==> src/rtl/avr_cmd_decoder_if.sv <==
// AVR command/status bundle: master is the AVR side, slave is the decoder.
// Latency: none (wires only); backpressure: none, the AVR paces its own strobes.
interface avr_cmd_decoder_if #(
  parameter int CHANNELS = 8
);
  logic [6:0]          avr_ctrl;
  logic                avr_strobe;
  logic [CHANNELS-1:0] ctrl_out;
  logic                busy;
  logic                cmd_err;
  logic [7:0]          cmd_count;

  modport master (
    output avr_ctrl, avr_strobe,
    input  ctrl_out, busy, cmd_err, cmd_count
  );

  modport slave (
    input  avr_ctrl, avr_strobe,
    output ctrl_out, busy, cmd_err, cmd_count
  );
endinterface

==> src/rtl/avr_cmd_decoder.sv <==
// Channel-indexed AVR command decoder (set/clear/toggle/pulse/restore). Latency SYNC_STAGES+1 clk
// edges from first strobe sample; no backpressure, unacceptable commands are dropped and flagged on cmd_err.
module avr_cmd_decoder #(
  parameter int                  CHANNELS    = 8,
  parameter logic [CHANNELS-1:0] RESET_VALUE = 8'b0111_1010,
  parameter int                  PULSE_LEN   = 4,
  parameter int                  SYNC_STAGES = 2
) (
  input  logic              clk,
  input  logic              reset_n,
  avr_cmd_decoder_if.slave  bus
);

  localparam int CNT_W = $clog2(PULSE_LEN + 1);
  localparam int ARM_W = $clog2(SYNC_STAGES + 2);
  localparam logic [ARM_W-1:0] ARM_DONE = ARM_W'(SYNC_STAGES + 1);

  typedef enum logic [2:0] {
    OP_NOP     = 3'd0,
    OP_CLEAR   = 3'd1,
    OP_SET     = 3'd2,
    OP_TOGGLE  = 3'd3,
    OP_PULSE   = 3'd4,
    OP_RESTORE = 3'd5,
    OP_RSVD6   = 3'd6,
    OP_RSVD7   = 3'd7
  } op_e;

  typedef enum logic {
    PS_IDLE   = 1'b0,
    PS_ACTIVE = 1'b1
  } pulse_st_e;

  // Strobe synchroniser and ctrl pipeline of equal depth keep the command word aligned
  // with the strobe sample that carries it.
  logic [SYNC_STAGES-1:0]      strobe_sync;
  logic                        strobe_prev;
  logic [SYNC_STAGES-1:0][6:0] ctrl_pipe;
  logic [ARM_W-1:0]            arm_cnt;

  logic [CHANNELS-1:0]         ctrl_q;
  logic                        err_q;
  logic [7:0]                  count_q;

  pulse_st_e                   pulse_st;
  logic [3:0]                  pulse_ch;
  logic                        pulse_saved;
  logic [CNT_W-1:0]            pulse_cnt;

  logic [6:0]                  cmd_word;
  op_e                         op;
  logic [3:0]                  ch;
  logic                        cmd_vld;
  logic                        is_chan_op;
  logic                        ch_ok;
  logic                        pulsing;
  logic                        pulse_done;
  logic                        reject;
  logic                        accept;
  logic [CHANNELS-1:0]         ch_mask;
  logic [CHANNELS-1:0]         pulse_mask;
  logic                        cur_bit;
  logic [CHANNELS-1:0]         ctrl_nxt;

  always_comb begin
    cmd_word   = ctrl_pipe[SYNC_STAGES-1];
    op         = op_e'(cmd_word[6:4]);
    ch         = cmd_word[3:0];
    cmd_vld    = (arm_cnt == ARM_DONE) && (strobe_sync[SYNC_STAGES-1] != strobe_prev);
    is_chan_op = (op == OP_CLEAR) || (op == OP_SET) || (op == OP_TOGGLE) || (op == OP_PULSE);
    ch_ok      = ({1'b0, ch} < 5'(CHANNELS));
    pulsing    = (pulse_st == PS_ACTIVE);
    pulse_done = pulsing && (pulse_cnt == CNT_W'(1));
  end

  // Rejection uses the busy state from before this edge, so a PULSE landing on the
  // restore edge still sees the engine as occupied.
  always_comb begin
    reject = 1'b0;
    if (cmd_vld) begin
      if ((op == OP_RSVD6) || (op == OP_RSVD7)) begin
        reject = 1'b1;
      end
      if (is_chan_op && !ch_ok) begin
        reject = 1'b1;
      end
      if ((op == OP_PULSE) && pulsing) begin
        reject = 1'b1;
      end
      if (is_chan_op && pulsing && (ch == pulse_ch)) begin
        reject = 1'b1;
      end
    end
    accept = cmd_vld && !reject;
  end

  always_comb begin
    ch_mask    = '0;
    pulse_mask = '0;
    for (int i = 0; i < CHANNELS; i++) begin
      ch_mask[i]    = (ch == 4'(i));
      pulse_mask[i] = (pulse_ch == 4'(i));
    end
    cur_bit = |(ctrl_q & ch_mask);
  end

  // Pulse restore is applied first; an accepted command never targets the pulsing
  // channel, so the two can only collide through RESTORE, which must win.
  always_comb begin
    ctrl_nxt = ctrl_q;
    if (pulse_done) begin
      ctrl_nxt = (ctrl_nxt & ~pulse_mask) | (pulse_saved ? pulse_mask : '0);
    end
    if (accept) begin
      case (op)
        OP_CLEAR:   ctrl_nxt = ctrl_nxt & ~ch_mask;
        OP_SET:     ctrl_nxt = ctrl_nxt | ch_mask;
        OP_TOGGLE:  ctrl_nxt = ctrl_nxt ^ ch_mask;
        OP_PULSE:   ctrl_nxt = ctrl_nxt ^ ch_mask;
        OP_RESTORE: ctrl_nxt = RESET_VALUE;
        default:    ctrl_nxt = ctrl_nxt;
      endcase
    end
  end

  always_ff @(posedge clk or negedge reset_n) begin
    if (!reset_n) begin
      strobe_sync <= '0;
      strobe_prev <= 1'b0;
      ctrl_pipe   <= '0;
      arm_cnt     <= '0;
      ctrl_q      <= RESET_VALUE;
      err_q       <= 1'b0;
      count_q     <= 8'd0;
      pulse_st    <= PS_IDLE;
      pulse_ch    <= 4'd0;
      pulse_saved <= 1'b0;
      pulse_cnt   <= '0;
    end else begin
      strobe_sync <= {strobe_sync[SYNC_STAGES-2:0], bus.avr_strobe};
      strobe_prev <= strobe_sync[SYNC_STAGES-1];
      ctrl_pipe   <= {ctrl_pipe[SYNC_STAGES-2:0], bus.avr_ctrl};
      // Stays disarmed until the synchroniser holds real strobe samples, so a level
      // present at reset release never reads as a transition.
      if (arm_cnt != ARM_DONE) begin
        arm_cnt <= arm_cnt + ARM_W'(1);
      end

      ctrl_q <= ctrl_nxt;
      err_q  <= reject;
      if (accept) begin
        count_q <= count_q + 8'd1;
      end

      case (pulse_st)
        PS_IDLE: begin
          if (accept && (op == OP_PULSE)) begin
            pulse_st    <= PS_ACTIVE;
            pulse_ch    <= ch;
            pulse_saved <= cur_bit;
            pulse_cnt   <= CNT_W'(PULSE_LEN);
          end
        end
        PS_ACTIVE: begin
          if (accept && (op == OP_RESTORE)) begin
            pulse_st    <= PS_IDLE;
            pulse_saved <= 1'b0;
            pulse_cnt   <= '0;
          end else begin
            pulse_cnt <= pulse_cnt - CNT_W'(1);
            if (pulse_done) begin
              pulse_st <= PS_IDLE;
            end
          end
        end
        default: pulse_st <= PS_IDLE;
      endcase
    end
  end

  assign bus.ctrl_out  = ctrl_q;
  assign bus.busy      = (pulse_st == PS_ACTIVE);
  assign bus.cmd_err   = err_q;
  assign bus.cmd_count = count_q;

endmodule
==> src/flat_wrapper.sv <==
// flat-port wrapper written by rule: the top's interface ports become plain ports
module avr_cmd_decoder_flat 
#(
  parameter int                  CHANNELS    = 8,
  parameter logic [CHANNELS-1:0] RESET_VALUE = 8'b0111_1010,
  parameter int                  PULSE_LEN   = 4,
  parameter int                  SYNC_STAGES = 2
)
  (clk, reset_n, bus_avr_ctrl, bus_avr_strobe, bus_ctrl_out, bus_busy, bus_cmd_err, bus_cmd_count);
  avr_cmd_decoder_if #(.CHANNELS(CHANNELS)) bus_i ();
  input  logic clk;
  input  logic reset_n;
  input wire logic [$bits(bus_i.avr_ctrl)-1:0] bus_avr_ctrl;
  input wire logic [$bits(bus_i.avr_strobe)-1:0] bus_avr_strobe;
  output wire logic [$bits(bus_i.ctrl_out)-1:0] bus_ctrl_out;
  output wire logic [$bits(bus_i.busy)-1:0] bus_busy;
  output wire logic [$bits(bus_i.cmd_err)-1:0] bus_cmd_err;
  output wire logic [$bits(bus_i.cmd_count)-1:0] bus_cmd_count;
  assign bus_i.avr_ctrl = bus_avr_ctrl;
  assign bus_i.avr_strobe = bus_avr_strobe;
  assign bus_ctrl_out = bus_i.ctrl_out;
  assign bus_busy = bus_i.busy;
  assign bus_cmd_err = bus_i.cmd_err;
  assign bus_cmd_count = bus_i.cmd_count;
  avr_cmd_decoder #(.CHANNELS(CHANNELS), .RESET_VALUE(RESET_VALUE), .PULSE_LEN(PULSE_LEN), .SYNC_STAGES(SYNC_STAGES)) u_core (.clk(clk), .reset_n(reset_n), .bus(bus_i));
endmodule
==> config.mk <==
export PLATFORM = asap7
export DESIGN_NAME = avr_cmd_decoder_flat
export DESIGN_NICKNAME = d
export VERILOG_FILES = /design/src/rtl/avr_cmd_decoder_if.sv /design/src/rtl/avr_cmd_decoder.sv /design/src/flat_wrapper.sv
export SDC_FILE = /design/constraint.sdc
export NUM_CORES = 1
export LEC_CHECK = 0
export ABC_CLOCK_PERIOD_IN_PS = 310
export BUFFER_PORTS_ARGS = -buffer_cell BUFx4_ASAP7_75t_R
export CORE_MARGIN = 1.2
export CORE_UTILIZATION = 30
export CORNER = TC
export CTS_CLUSTER_SIZE = 12
export DETAILED_ROUTE_END_ITERATION = 16
export PLACE_DENSITY = 0.54
export SLEW_MARGIN = 20
export SYNTH_ARGS = -nofsm -noshare
export SYNTH_HDL_FRONTEND = slang
export SYNTH_SLANG_ARGS = --single-unit
==> constraint.sdc <==
# times in ps, capacitances in fF
create_clock -name clk -period 310 [get_ports clk]
set_input_delay 15.5 -clock clk [delete_from_list [all_inputs] [get_ports clk]]
set_output_delay 15.5 -clock clk [all_outputs]
set_load 5 [all_outputs]
---- Yosys cells after proc, flatten, opt, wreduce, memory -nomap -nowiden ----
Index checks and enable logic that the tools add are counted.
storage, ports and cells
  output and inout port bits .............. 18
  input port bits ......................... 10
  bits in registers ....................... 45
  word-level logic and storage cells ...... 93
operators by class
  add/sub/neg operators ................... 3
  reduce and logical (&&, ||, !) cells .... 21
  equal/unequal tests ..................... 28
  magnitude comparators ................... 1
  muxes and demuxes ....................... 19
  bitwise operators ....................... 9
operator list
  operator               number
  $eq A4 B3 Y1 const B   8
  $pmux W8 S4            1
  $and A8 B8 Y8          3
  $mux W8                3
  $eq A4 B2 Y1 const B   4
  $not A8 Y8             2
  $or A8 B8 Y8           2
  $eq A3 B3 Y1 const B   4
  $mux W1                10
  $logic_and A1 B1 Y1    9
  $add A8 B1 Y8 const B  1
  $eq A4 B1 Y1 const B   2
  $logic_not A4 Y1       2
  $reduce_or A8 Y1       1
  $xor A8 B8 Y8          1
  $eq A3 B1 Y1 const B   2
  $eq A3 B2 Y1 const B   2
  $mux W3                2
  $pmux W3 S2            1
  $eq A4 B4 Y1           1
  $logic_or A1 B1 Y1     4
  $lt A4 B4 Y1 const B   1
  $ne A2 B2 Y1 const B   2
  $pmux W1 S2            2
  other kinds (9)        11

---- Longest topological paths before layout ----
Gate-level depths: netlist of run 1.
  depth after elaboration ................. 14
  depth in mapped cells ................... 8
  depth with buffers taken out ............ 6

---- Least setup slack after synthesis of run 1 ----
No wires, ideal clock.
  path kind ............................... reg2reg
  start point ............................. register u_core.ctrl_pipe, in the netlist u_core.cmd_word[5]
  end point ............................... register u_core.ctrl_q[7] (netlist: u_core.bus.ctrl_out[7])
  slack ................................... -1.9 ps
  clock period less this slack ............ 311.9 ps
  cell stages (with the launch flop) ...... 8
  data required time ...................... 281.8 ps
  arrival ................................. 283.8 ps
  buffers on the path ..................... 1
  setup time .............................. 28.2 ps
  cells stage by stage .................... DFFASRHQNx1 > INVx1 > AO21x1 > AO221x2 > AO21x2 > BUFx6f > OR5x1 > NAND3x1
on the way
  longest elaborated chain between the ends .. 12
  elaborated cells between the ends (all ways) .. 25
  classes of those cells .................. eq/ne: 7; mux: 7; reduce/logical: 11
ends and longest elaborated chain
  what                                          RTL line                                       text
  from (decl)                                   avr_cmd_decoder.sv:38                          logic [SYNC_STAGES-1:0][6:0] ctrl_pipe;
  from (signal assigned)                        avr_cmd_decoder.sv:142                         ctrl_pipe <= {ctrl_pipe[SYNC_STAGES-2:0], bus.avr_ctrl};
  $eq A3 B1 Y1 or $eq A3 B2 Y1 (tied branches)  avr_cmd_decoder.sv:70, avr_cmd_decoder.sv:115
  $logic_or A1 B1 Y1 (3 in a row)               avr_cmd_decoder.sv:70                          is_chan_op = (op == OP_CLEAR) || (op == OP_SET) || (op == OP_TOGGLE) || (op == OP_PULSE);
  $logic_and A1 B1 Y1                           avr_cmd_decoder.sv:84                          if (is_chan_op && !ch_ok) begin
  $mux W1                                       avr_cmd_decoder.sv:84
  $mux W1                                       avr_cmd_decoder.sv:87                          if ((op == OP_PULSE) && pulsing) begin
  $mux W1                                       avr_cmd_decoder.sv:90                          if (is_chan_op && pulsing && (ch == pulse_ch)) begin
  $mux W1                                       avr_cmd_decoder.sv:80                          if (cmd_vld) begin
  $logic_not A1 Y1                              avr_cmd_decoder.sv:94                          accept = cmd_vld && !reject;
  $logic_and A1 B1 Y1                           avr_cmd_decoder.sv:94
  $mux W8 *                                     avr_cmd_decoder.sv:114                         if (accept) begin
  net u_core.ctrl_nxt[7]                        avr_cmd_decoder.sv:63                          logic [CHANNELS-1:0] ctrl_nxt;
  to (signal assigned)                          avr_cmd_decoder.sv:149                         ctrl_q <= ctrl_nxt;
  to (decl)                                     avr_cmd_decoder.sv:41                          logic [CHANNELS-1:0] ctrl_q;
The timed path passes the listed nets; every way through them passes the cells marked *.
A chain may end at the register's enable or synchronous reset.

---- Worst setup path in the final report of run 1 ----
  start point ............................. register u_core.pulse_ch[1]
  end point ............................... register u_core.ctrl_q[0] (netlist: u_core.bus.ctrl_out[0])
on the way
  longest elaborated chain between the ends .. 8
  elaborated cells between the ends (all ways) .. 17
  classes of those cells .................. eq/ne: 1; mux: 6; bitwise: 6; reduce/logical: 4
ends and longest elaborated chain
  what                                   RTL line                text
  from (decl)                            avr_cmd_decoder.sv:46   logic [3:0] pulse_ch;
  from (signal assigned)                 avr_cmd_decoder.sv:159  pulse_ch <= ch;
  $logic_not A4 Y1                       avr_cmd_decoder.sv:102  pulse_mask[i] = (pulse_ch == 4'(i));
  $not A8 Y8                             avr_cmd_decoder.sv:112  ctrl_nxt = (ctrl_nxt & ~pulse_mask) | (pulse_saved ? pulse_mask : '0);
  $and A8 B8 Y8                          avr_cmd_decoder.sv:112
  $or A8 B8 Y8                           avr_cmd_decoder.sv:112
  $mux W8                                avr_cmd_decoder.sv:111  if (pulse_done) begin
  $and A8 B8 Y8 (tied with other cells)  avr_cmd_decoder.sv:116  OP_CLEAR: ctrl_nxt = ctrl_nxt & ~ch_mask;
  $pmux W8 S4                            avr_cmd_decoder.sv:115  case (op)
  $mux W8 *                              avr_cmd_decoder.sv:114
  net u_core.ctrl_nxt[0]                 avr_cmd_decoder.sv:63
Marks and branches as above.

==> results of run 1 <==
## power breakdown
part | internal, mW | leakage [nW] | switching (mW) | total, mW
logic | 0.183 | 27.5 | 0.181 | 0.363
registers | 0.201 | 7.97 | 0.0415 | 0.243
clock network | 0.0359 | 0.870 | 0.0586 | 0.0945
total | 0.420 | 36.4 | 0.281 | 0.701
## cell families (layout without fill, tap and decap cells)
family / after synthesis / after routing
buffers and inverters: 59 / 144
XOR/XNOR: 12 / 12
AO/OA/AOI/OAI: 55 / 55
flip-flops: 45 / 45
other: 1 / 45
AND/OR/NAND/NOR: 113 / 113
## cell usage after synthesis (3+ instances only)
master       number  share of area [%]
AND2x2           14                3.1
AND3x1           22                4.9
AND4x1           11                2.8
AO211x2           3                1.8
AO21x1           17                3.8
AOI21x1           6                1.8
BUFx2             5               0.92
BUFx6f            5                1.8
DFFASRHQNx1      45                 43
INVx1            45                5.0
NAND2x1          14                3.1
NOR2x1           11                2.4
OA211x2           4                1.2
OA21x2           13                3.4
OR2x2             3               0.66
OR3x1            20                4.4
OR4x1             8                2.1
OR5x1             5                1.5
XNOR2x1           3                1.3
XNOR2x2           9                3.7
## state kept, by name, indices dropped and copies added, names as in the netlist
register	cells
u_core.bus.cmd_count	8
u_core.bus.ctrl_out	8
u_core.cmd_word	7
u_core.ctrl_pipe	7
u_core.pulse_ch	4
u_core.pulse_cnt	3
u_core.arm_cnt	2
u_core.strobe_sync	2
u_core.bus.busy	1
u_core.bus.cmd_err	1
u_core.pulse_saved	1
u_core.strobe_prev	1
## repair_timing
action | in CTS | in global routing
gates resized for setup | 0 | 3
hold buffers | 30 | 0
setup buffers | 1 | 3
pin swaps | 0 | 3
hold endpoints to repair | 53 | 0
endpoints found under the setup margin | 1 | 6
## worst register-to-register path, delay by kind of cell (launching register included)
| family | cells | stage delay (ps) |
|---|---|---|
| simple gates | 3 | 133 |
| flops | 1 | 72 |
| compound gates | 2 | 66 |
| buf+inv | 2 | 31 |
## placed cells by master (no fill, tap or decap), drive strengths merged, types with 8 or more instances in the layout
cell and count:
AND2 14, AND3 22, AND4 11, AO21 18
BUF 95, DFFASRHQN 45, INV 49, NAND2 14
NOR2 11, OA21 13, OR3 20, OR4 8
TIEHI 45, XNOR2 12
## layout make-up
type	count	share of cell area, %
tie	45	3.83
tap	82	4.65
timing repair buffer	89	15.4
multi-input combinational	180	37.3
clock inverter	2	0.340
clock buffer	6	1.13
inverter	47	4.19
sequential	45	33.2
## layer usage
layer | vias to the layer above | routed length (um)
M3 | 126 | 407
M2 | 1673 | 383
M4 | 11 | 67
M7 | - | 0
M6 | 0 | 0
M5 | 0 | 10
M1 | 1182 | -
## metrics by stage
step           utilization [%]  setup slack (ps)  TNS [ps]
2_1_floorplan                -              5.39         0
3_3_place_gp              38.0              5.99         0
3_5_place_dp              38.0              2.55         0
4_1_cts                   40.4              1.10         0
5_1_grt                   40.8             -3.06     -4.96
6_report                  40.8              2.03         0
## worst min-delay path by stage
| stage | end | cells past startpoint | slack, ps |
|---|---|---|---|
| finish | u_core.ctrl_pipe[0] | 4 | 12 |
| global route | u_core.ctrl_pipe[2] | 4 | 10 |
| CTS | u_core.ctrl_pipe[2] | 4 | 10 |
| detailed placement | u_core.strobe_sync[0] | 1 | 28 |
| global placement | u_core.ctrl_pipe[2] | 1 | 28 |
| floorplan | u_core.bus.ctrl_out[1] | 0 | -11 |
==> flow_summary_export.csv, run 1 <==
group,metric,value,unit
outcome,outcome,"complete, no violations",
critical_path,cp_num_cells,7,
layout,areaGrowthSynthToFinish,30.2,%
synthesis,syn_inst,285,
min_path,hp-start,"bus_avr_ctrl[0]",
cts,htree_levels,2,
critical_path,required,363,ps
sta,timing.final.crit_period,308,ps
critical_path,reg2reg_depth,7,
sta,finalSetupViolCount,0,
routing,drtIter0Drc,66,
layout,diodes,0,
floorplan,die_h,13.9,um
power_and_ir_drop,p_leak,36.4,nW
global_routing,grt_usage,5.74,%
layout,instances_no_fill,496,
synthesis,ys_types,38,
layout,nFillCells,648,
sta,final-max-slew-violation-count,0,
sta,rsz0062_at_grt,"true",
routing,drt_pass1_iterations,3,
synthesis,synth_xor_area_share,4.98,%
synthesis,synth-simple-area-share,26.8,%
place,place_area,48.0,um2
layout,fin_nets,423,
critical_path,end_kind,"flip-flop",
floorplan,fp-row-count,41,
cts,clock_sinks,45,
power_and_ir_drop,pwr_density_cell,13600,mW/mm2
global_routing,globalRoutem2Util,14.1,%
min_path,hold_class,"in -> reg",
critical_path,path_delay_family,"simple AND/OR/NAND/NOR gates",
routing,drtAntennaViolNets,0,
floorplan,coreArea,126,um2
global_routing,grt_pass1_vias,2830,
cts,clock_latency,59,ps
global_routing,m4_usage,1.82,%
cts,cts_buffers,5,
place,routabilityCongestion,0.615,
global_routing,use_m3,11.0,%
sta,whs,11.8,ps
synthesis,syn_area,39.5,um2
floorplan,die_w,13.9,um
critical_path,cpPeakStageDelay,72,ps
critical_path,cp.arrival,361,ps
layout,drive_gt1_share,37.2,%
cts,clock-root-buffer,"BUFx4",
synthesis,synthArstFlopShare,100,%
global_routing,top_usage_layer,"M2",
sta,min_period_over_period,99.3,%
floorplan,die_area,193,um2
critical_path,critical_path.most_common_cell,"OR5x1",
synthesis,yosysWarningCount,1,
power_and_ir_drop,power,701,uW
routing,drt-total-wl,868,um
cts,tritoncts,"done",
critical_path,rr_startpoint,"u_core.pulse_ch[1]",
critical_path,r2r_slack,2,ps
critical_path,path_cells,"BUFx6f, INVx3, OR5x1, OA21x2, OR5x1, OR4x1, OA211x2",
sta,max_slew_margin,43.2,%
critical_path,endpoint,"u_core.bus.ctrl_out[0]",
global_routing,grt_pass1_wl,1420,um
routing,vias,2992,
critical_path,worst-path-max-fanout,2,
synthesis,avgSynthCellArea,0.139,um2
sta,max_freq,3250,MHz
critical_path,cp_slowest_cell,"DFFASRHQNx1",
synthesis,synth_compound_area_share,16.4,%
sta,tightest_slew,182,ps
synthesis,ys_seq_area_share,43.2,%
place,portBuffers,27,
cts,path_clk_slew,28,ps
synthesis,synth_comb_area_leader,"simple AND/OR/NAND/NOR gates",
layout,seq_area,17.1,um2
critical_path,path_class,"reg -> reg",
synthesis,synthFlopType,"DFFASRHQNx1",
critical_path,critPathBufInv,2,
global_routing,grt_start_max_net_pins,41,
layout,multi_input_area,19.2,um2
routing,drc,0,
critical_path,crit_start,"u_core.pulse_ch[1]",
place,hpwl,660,um
cts,clockBufferDepth,2,
routing,vias_per_cell,6.03,
power_and_ir_drop,ir_drop,2.81,mV
floorplan,start_util,31.3,%
floorplan,io_pins,28,
critical_path,cp-start-kind,"flip-flop",
place,dp.cells,454,
run,max-cap-violations,0,
global_routing,gr-total-overflow,0,
synthesis,synthAdderAreaFrac,0,%
sta,hold_viol,0,
synthesis,synth_seq_cells,45,
critical_path,reg2reg_to,"u_core.bus.ctrl_out[0]",
routing,avgRoutedWirePerCell,1.75,um
sta,skew,4.62,ps
layout,stdcell_area,51.5,um2
No activity file was read; power rests on OpenSTA's default activity.
==> inputs of run 2 (changes only) <==
==> constraint.sdc (replaced) <==
# times in ps, capacitances in fF
create_clock -name clk -period 310 [get_ports clk]
set_input_delay 62 -clock clk [delete_from_list [all_inputs] [get_ports clk]]
set_output_delay 62 -clock clk [all_outputs]
set_load 5 [all_outputs]
==> run 2 against run 1 <==
Against the previous run: wire length is 3.6% lower; design area is 4.3% lower; die area stayed put; utilization is 1.7 points lower; worst hold slack worse by 5.0 ps; critical path depth stayed put; register-to-register slack hardly changed; setup slack better by 0.24 ps; sequential power hardly changed; maximum frequency hardly changed; cell count is 6.0% lower; critical endpoint unchanged.
==> flow_summary_export.csv, run 2 (synthesis results as in run 1) <==
group,metric,value,unit
sta,fin_ws,2.27,ps
global_routing,grt_pass1_vias,2678,
global_routing,grt_usage,5.52,%
critical_path,cp-start-kind,"flip-flop",
layout,diodes,0,
sta,timing.final.crit_period,308,ps
cts,htree_levels,2,
power_and_ir_drop,pwr_density_cell,14100,mW/mm2
sta,whs,6.83,ps
min_path,whs_endpoint,"u_core.ctrl_pipe[0]",
power_and_ir_drop,p_leak,34.3,nW
cts,clock_sinks,45,
global_routing,grt_pass1_wl,1360,um
routing,vias_per_cell,6.15,
place,dpl_worst_slack,2.55,ps
layout,drive_gt1_share,32.3,%
routing,avgRoutedWirePerCell,1.80,um
sta,finalSetupViolCount,0,
outcome,outcome,"complete, no violations",
layout,final_cell_mix,"DFFASRHQNx1 (45), TIEHIx1 (45), INVx1 (43)",
routing,vias,2864,
floorplan,io_pins,28,
sta,tightest_slew,118,ps
floorplan,die_area,193,um2
critical_path,reg2reg_to,"u_core.bus.ctrl_out[0]",
layout,areaGrowthSynthToFinish,24.6,%
critical_path,cp.arrival,361,ps
cts,cts_hold_buf,0,
cts,tritoncts,"done",
sta,skew,4.60,ps
layout,fin_util,39.1,%
sta,final-max-slew-violation-count,0,
floorplan,fp-row-count,41,
critical_path,rr_startpoint,"u_core.pulse_ch[1]",
cts,clockBufferDepth,2,
routing,drt-total-wl,837,um
critical_path,reg2reg_depth,7,
global_routing,gr-total-overflow,0,
floorplan,die_h,13.9,um
place,hpwl,660,um
cts,cts_buffers,5,
critical_path,required,363,ps
power_and_ir_drop,power,694,uW
sta,rsz0062_at_grt,"true",
cts,path_clk_slew,28,ps
place,routabilityCongestion,0.615,
sta,hold_viol,0,
min_path,hp-start,"bus_avr_ctrl[0]",
sta,min_period_over_period,99.3,%
run,max-cap-violations,0,
cts,clock_latency,59,ps
cts,clock-root-buffer,"BUFx4",
floorplan,start_util,31.3,%
routing,drt_pass1_iterations,3,
routing,drc,0,
min_path,hold_class,"in -> reg",
critical_path,r2r_slack,2,ps
critical_path,worst-path-max-fanout,2,
floorplan,coreArea,126,um2
routing,drtIter0Drc,94,
place,portBuffers,27,
sta,max_slew_margin,63.0,%
sta,max_freq,3250,MHz
power_and_ir_drop,ir_drop,2.82,mV
routing,drtAntennaViolNets,0,
floorplan,die_w,13.9,um
global_routing,grt_start_max_net_pins,46,
critical_path,path_class,"reg -> reg",
critical_path,end_kind,"flip-flop",
layout,fin_nets,393,
min_path,hold_depth,1,
layout,nFillCells,663,
==> run 2: worst max-delay path by stage <==
stage               slack, ps           startpoint                endpoint  cells after the start
global route               -3   u_core.pulse_ch[2]  u_core.bus.ctrl_out[5]                      8
floorplan                   5   u_core.cmd_word[5]  u_core.bus.ctrl_out[7]                      7
finish                      2   u_core.pulse_ch[1]  u_core.bus.ctrl_out[0]                      7
global placement            6  u_core.pulse_cnt[1]  u_core.bus.ctrl_out[7]                      6
CTS                         1   u_core.pulse_ch[1]  u_core.bus.ctrl_out[0]                      7
detailed placement          3   u_core.pulse_ch[1]  u_core.bus.ctrl_out[0]                      7
==> run 2: metrics by stage <==
stage               setup TNS [ps]  instances  instance area [um2]
floorplan                        0        329                 41.5
global placement                 0        454                 48.0
detailed placement               0        454                 48.0
CTS                              0        463                 48.8
global route                 -5.31        466                 49.3
finish                           0        466                 49.3
==> run 2: what timing repair did <==
item,in CTS,in global routing
pin swaps,0,3
resized for setup,0,3
endpoints found under the setup margin,1,6
setup buffers,1,3
==> run 2: per-layer routing <==
layer	GRT usage (%)	wire length (um)
M2	13.8	367
M3	10.2	382
M4	1.88	75
M5	1.11	10
M6	0	0
M7	0	0
==> run 2: layout make-up <==
cell class / count / area (um2) / area share (%)
clock buffer: 6 / 0.583 / 1.18
clock inverter: 2 / 0.175 / 0.355
inverter: 47 / 2.16 / 4.38
multi-input combinational: 180 / 19.2 / 39.0
sequential: 45 / 17.1 / 34.6
tap: 82 / 2.39 / 4.85
tie: 45 / 1.97 / 4.00
timing repair buffer: 59 / 5.73 / 11.6
==> run 2: power by group <==
group / leakage [nW] / total, mW / internal, mW / switching, mW
clock network: 0.870 / 0.0942 / 0.0359 / 0.0583
logic: 25.5 / 0.357 / 0.178 / 0.179
registers: 7.97 / 0.243 / 0.201 / 0.0414
==> run 2: worst max-delay path, stage by stage (launching register included) <==
cell and delay [ps]:
DFFASRHQNx1 72, BUFx6f 24, INVx3 6, OR5x1 45, OA21x2 29, OR5x1 49
OR4x1 39, OA211x2 37
==> inputs of run 3 (changes only) <==
--- a/config.mk
+++ b/config.mk
@@ -5,11 +5,13 @@
 export SDC_FILE = /design/constraint.sdc
 export NUM_CORES = 1
 export LEC_CHECK = 0
+export ABC_AREA = 1
 export ABC_CLOCK_PERIOD_IN_PS = 310
 export BUFFER_PORTS_ARGS = -buffer_cell BUFx4_ASAP7_75t_R
 export CORE_MARGIN = 1.2
 export CORE_UTILIZATION = 30
 export CORNER = TC
+export CTS_CLUSTER_DIAMETER = 25
 export CTS_CLUSTER_SIZE = 12
 export DETAILED_ROUTE_END_ITERATION = 16
 export PLACE_DENSITY = 0.54
==> run 3 against run 2 <==
Against the previous run: clock power rose by 7%; worst hold slack worse by 0.71 ps; count of clock-buffer cells in the layout decreased by 1; synthesized cell count grew 8.8%; critical path depth grew 2; wire length is 10% lower; sequential cell count unchanged; register-to-register slack better by 6 ps; sequential share of layout area fell by 1.4 points; via count down 5.3%; design area increased by 4.2%.
==> flow_summary_export.csv, run 3 <==
group,metric,value,unit
routing,wl_m2,319,um
critical_path,reg2reg_to,"u_core.pulse_saved",
routing,vias,2712,
layout,stdcell_area,51.3,um2
min_path,hold_depth,1,
layout,multi_input_area,20.7,um2
place,routabilityCongestion,0.524,
layout,drive_gt1_share,24.6,%
sta,max_slew_margin,62.6,%
sta,final-max-slew-violation-count,0,
cts,path_clk_slew,29,ps
routing,wl_m3,374,um
critical_path,rr_startpoint,"u_core.cmd_word[6]",
outcome,outcome,"complete, no violations",
min_path,whs_endpoint,"u_core.ctrl_pipe[5]",
critical_path,cpPeakStageDelay,78,ps
floorplan,start_util,31.2,%
floorplan,die_h,14.1,um
cts,clock_sinks,45,
synthesis,avgSynthCellArea,0.132,um2
min_path,hp-start,"bus_avr_ctrl[5]",
critical_path,path_class,"reg -> reg",
routing,avgRoutedWirePerCell,1.52,um
global_routing,grt_usage,4.87,%
synthesis,synth_most_common_cell,"INVx1",
min_path,hold_class,"in -> reg",
cts,cts_buffers,5,
synthesis,ys_seq_area_share,41.5,%
sta,hold_viol,0,
layout,diodes,0,
place,portBuffers,27,
synthesis,synth.top_cells.by_area,"DFFASRHQNx1 (42%), NAND2x1 (9.6%), NOR2x1 (9.4%)",
synthesis,yosysTopAreaCellShare,41.5,%
cts,clock_latency,60,ps
synthesis,syn_area,41.1,um2
critical_path,reg2reg_depth,9,
sta,tightest_slew,120,ps
sta,skew,4.65,ps
critical_path,critical_path.most_common_cell,"AOI21x1",
synthesis,synthArstFlopShare,100,%
floorplan,fp-row-count,42,
run,max-cap-violations,0,
power_and_ir_drop,pwr_density_cell,13700,mW/mm2
layout,seq_area,17.1,um2
floorplan,die_area,199,um2
critical_path,path_delay_family,"compound AO/OA/AOI/OAI gates",
routing,drt_pass1_iterations,2,
global_routing,grt_pass1_vias,2571,
place,place_area,49.6,um2
routing,vias_per_cell,5.49,
synthesis,synth_top_cell_by_area,"DFFASRHQNx1",
cts,htree_levels,2,
critical_path,critPathBufInv,2,
sta,finalSetupViolCount,0,
power_and_ir_drop,p_leak,35.7,nW
critical_path,cp.arrival,343,ps
critical_path,worst-path-max-fanout,7,
critical_path,r2r_slack,9,ps
synthesis,yosysWarningCount,1,
layout,final_cell_mix,"INVx1 (49), DFFASRHQNx1 (45), TIEHIx1 (45)",
routing,drc,0,
synthesis,synthTopCellsByCount,"INVx1 (50), DFFASRHQNx1 (45), NAND2x1 (45), NOR2x1 (44), AOI21x1 (25)",
global_routing,grt_start_max_net_pins,46,
critical_path,cp-start-kind,"flip-flop",
global_routing,grt_pass1_wl,1220,um
layout,areaGrowthSynthToFinish,25.0,%
cts,cts_hold_buf,0,
sta,fin_ws,8.70,ps
critical_path,required,352,ps
sta,whs,6.12,ps
place,dpl_worst_slack,-1.04,ps
synthesis,synth_seq_cells,45,
critical_path,path_cells,"BUFx6f, AOI21x1, NAND2x1, NAND3x1, AOI21x1, BUFx6f, AOI21x1, NOR2x1, OAI21x1",
routing,drt-total-wl,750,um
cts,tritoncts,"done",
cts,clock-root-buffer,"BUFx4",
sta,timing.final.crit_period,301,ps
sta,max_freq,3320,MHz
power_and_ir_drop,ir_drop,3.65,mV
cts,clockBufferDepth,2,
layout,mostFrequentLayoutCell,"INVx1",
sta,rsz0062_at_grt,"true",
floorplan,io_pins,28,
routing,m4_length,45,um
synthesis,syn_inst,310,
critical_path,end_kind,"flip-flop",
floorplan,die_w,14.1,um
floorplan,coreArea,132,um2
place,hpwl,594,um
synthesis,synthFlopType,"DFFASRHQNx1",
layout,nFillCells,701,
global_routing,gr-total-overflow,0,
sta,min_period_over_period,97.2,%
synthesis,ys_types,29,
layout,fin_nets,419,
routing,drtAntennaViolNets,0,
critical_path,cp_slowest_cell,"DFFASRHQNx1",
routing,drtIter0Drc,37,
run 3: how the worst max path moves through the flow:
stage / start / end / slack, ps / cells after the start
6_report: u_core.cmd_word[6] / u_core.pulse_saved / 9 / 9
4_1_cts: u_core.cmd_word[6] / u_core.pulse_cnt[1] / 0.9 / 9
3_3_place_gp: u_core.cmd_word[4] / u_core.pulse_cnt[1] / 4 / 10
5_1_grt: u_core.cmd_word[6] / u_core.bus.ctrl_out[1] / -2 / 8
3_5_place_dp: u_core.cmd_word[6] / u_core.pulse_cnt[1] / -1 / 9
2_1_floorplan: u_core.cmd_word[4] / u_core.bus.ctrl_out[1] / -3 / 9
run 3: cell type report:
class | instances | area share (%)
Multi-Input combinational cell | 202 | 40.4
Sequential cell | 45 | 33.2
Timing Repair Buffer | 55 | 10.7
Inverter | 55 | 5.03
Tap cell | 84 | 4.77
Tie cell | 45 | 3.84
Clock buffer | 5 | 0.994
Clock inverter | 3 | 0.994
run 3: logic make-up after synthesis:
group / Yosys count / synth area share, %
and+or+nand+nor: 124 / 28.3
AOI/OAI and AO/OA: 69 / 18.5
buffers and inverters: 62 / 8.13
DFF: 45 / 41.5
xor gates and xnor gates: 9 / 3.51
other: 1 / 0.106
run 3: layer usage:
layer	share of wire, %	GRT usage (%)	up-vias
M1	-	-	1112
M2	43	11.2	1505
M3	50	9.77	82
M4	6.0	1.73	13
M5	1.3	0.990	0
M6	0	0	0
M7	0	0	-
run 3: repair_timing:
action | in CTS | in global routing
cloned | 0 | 0
gates resized for setup | 0 | 3
setup buffers | 1 | 6
hold endpoints to repair | 0 | 0
pin swaps | 1 | 6
setup endpoints to repair | 1 | 16
run 3: worst reg2reg max path: cells and delay by family, from the launching register on:
| kind | cells | stage delay [ps] |
|---|---|---|
| AND/OR/NAND/NOR | 3 | 58 |
| flip-flops | 1 | 78 |
| buffers and inverters | 2 | 60 |
| AO/OA/AOI/OAI | 4 | 88 |
run 3: power breakdown:
part / switching, mW / internal, mW
Sequential: 0.0288 / 0.196
Combinational: 0.217 / 0.163
Clock: 0.0656 / 0.0356
Total: 0.311 / 0.394
run 3: through the flow:
stage / TNS, ps / utilization [%] / power (mW) / std cells
3_3_place_gp: 0 / 37.7 / 0.605 / 479
6_report: 0 / 39.0 / 0.705 / 494
2_1_floorplan: -15.4 / - / 0.513 / 354
4_1_cts: 0 / 38.5 / 0.710 / 488
5_1_grt: -3.67 / 39.0 / 0.736 / 494
3_5_place_dp: -1.04 / 37.7 / 0.608 / 479
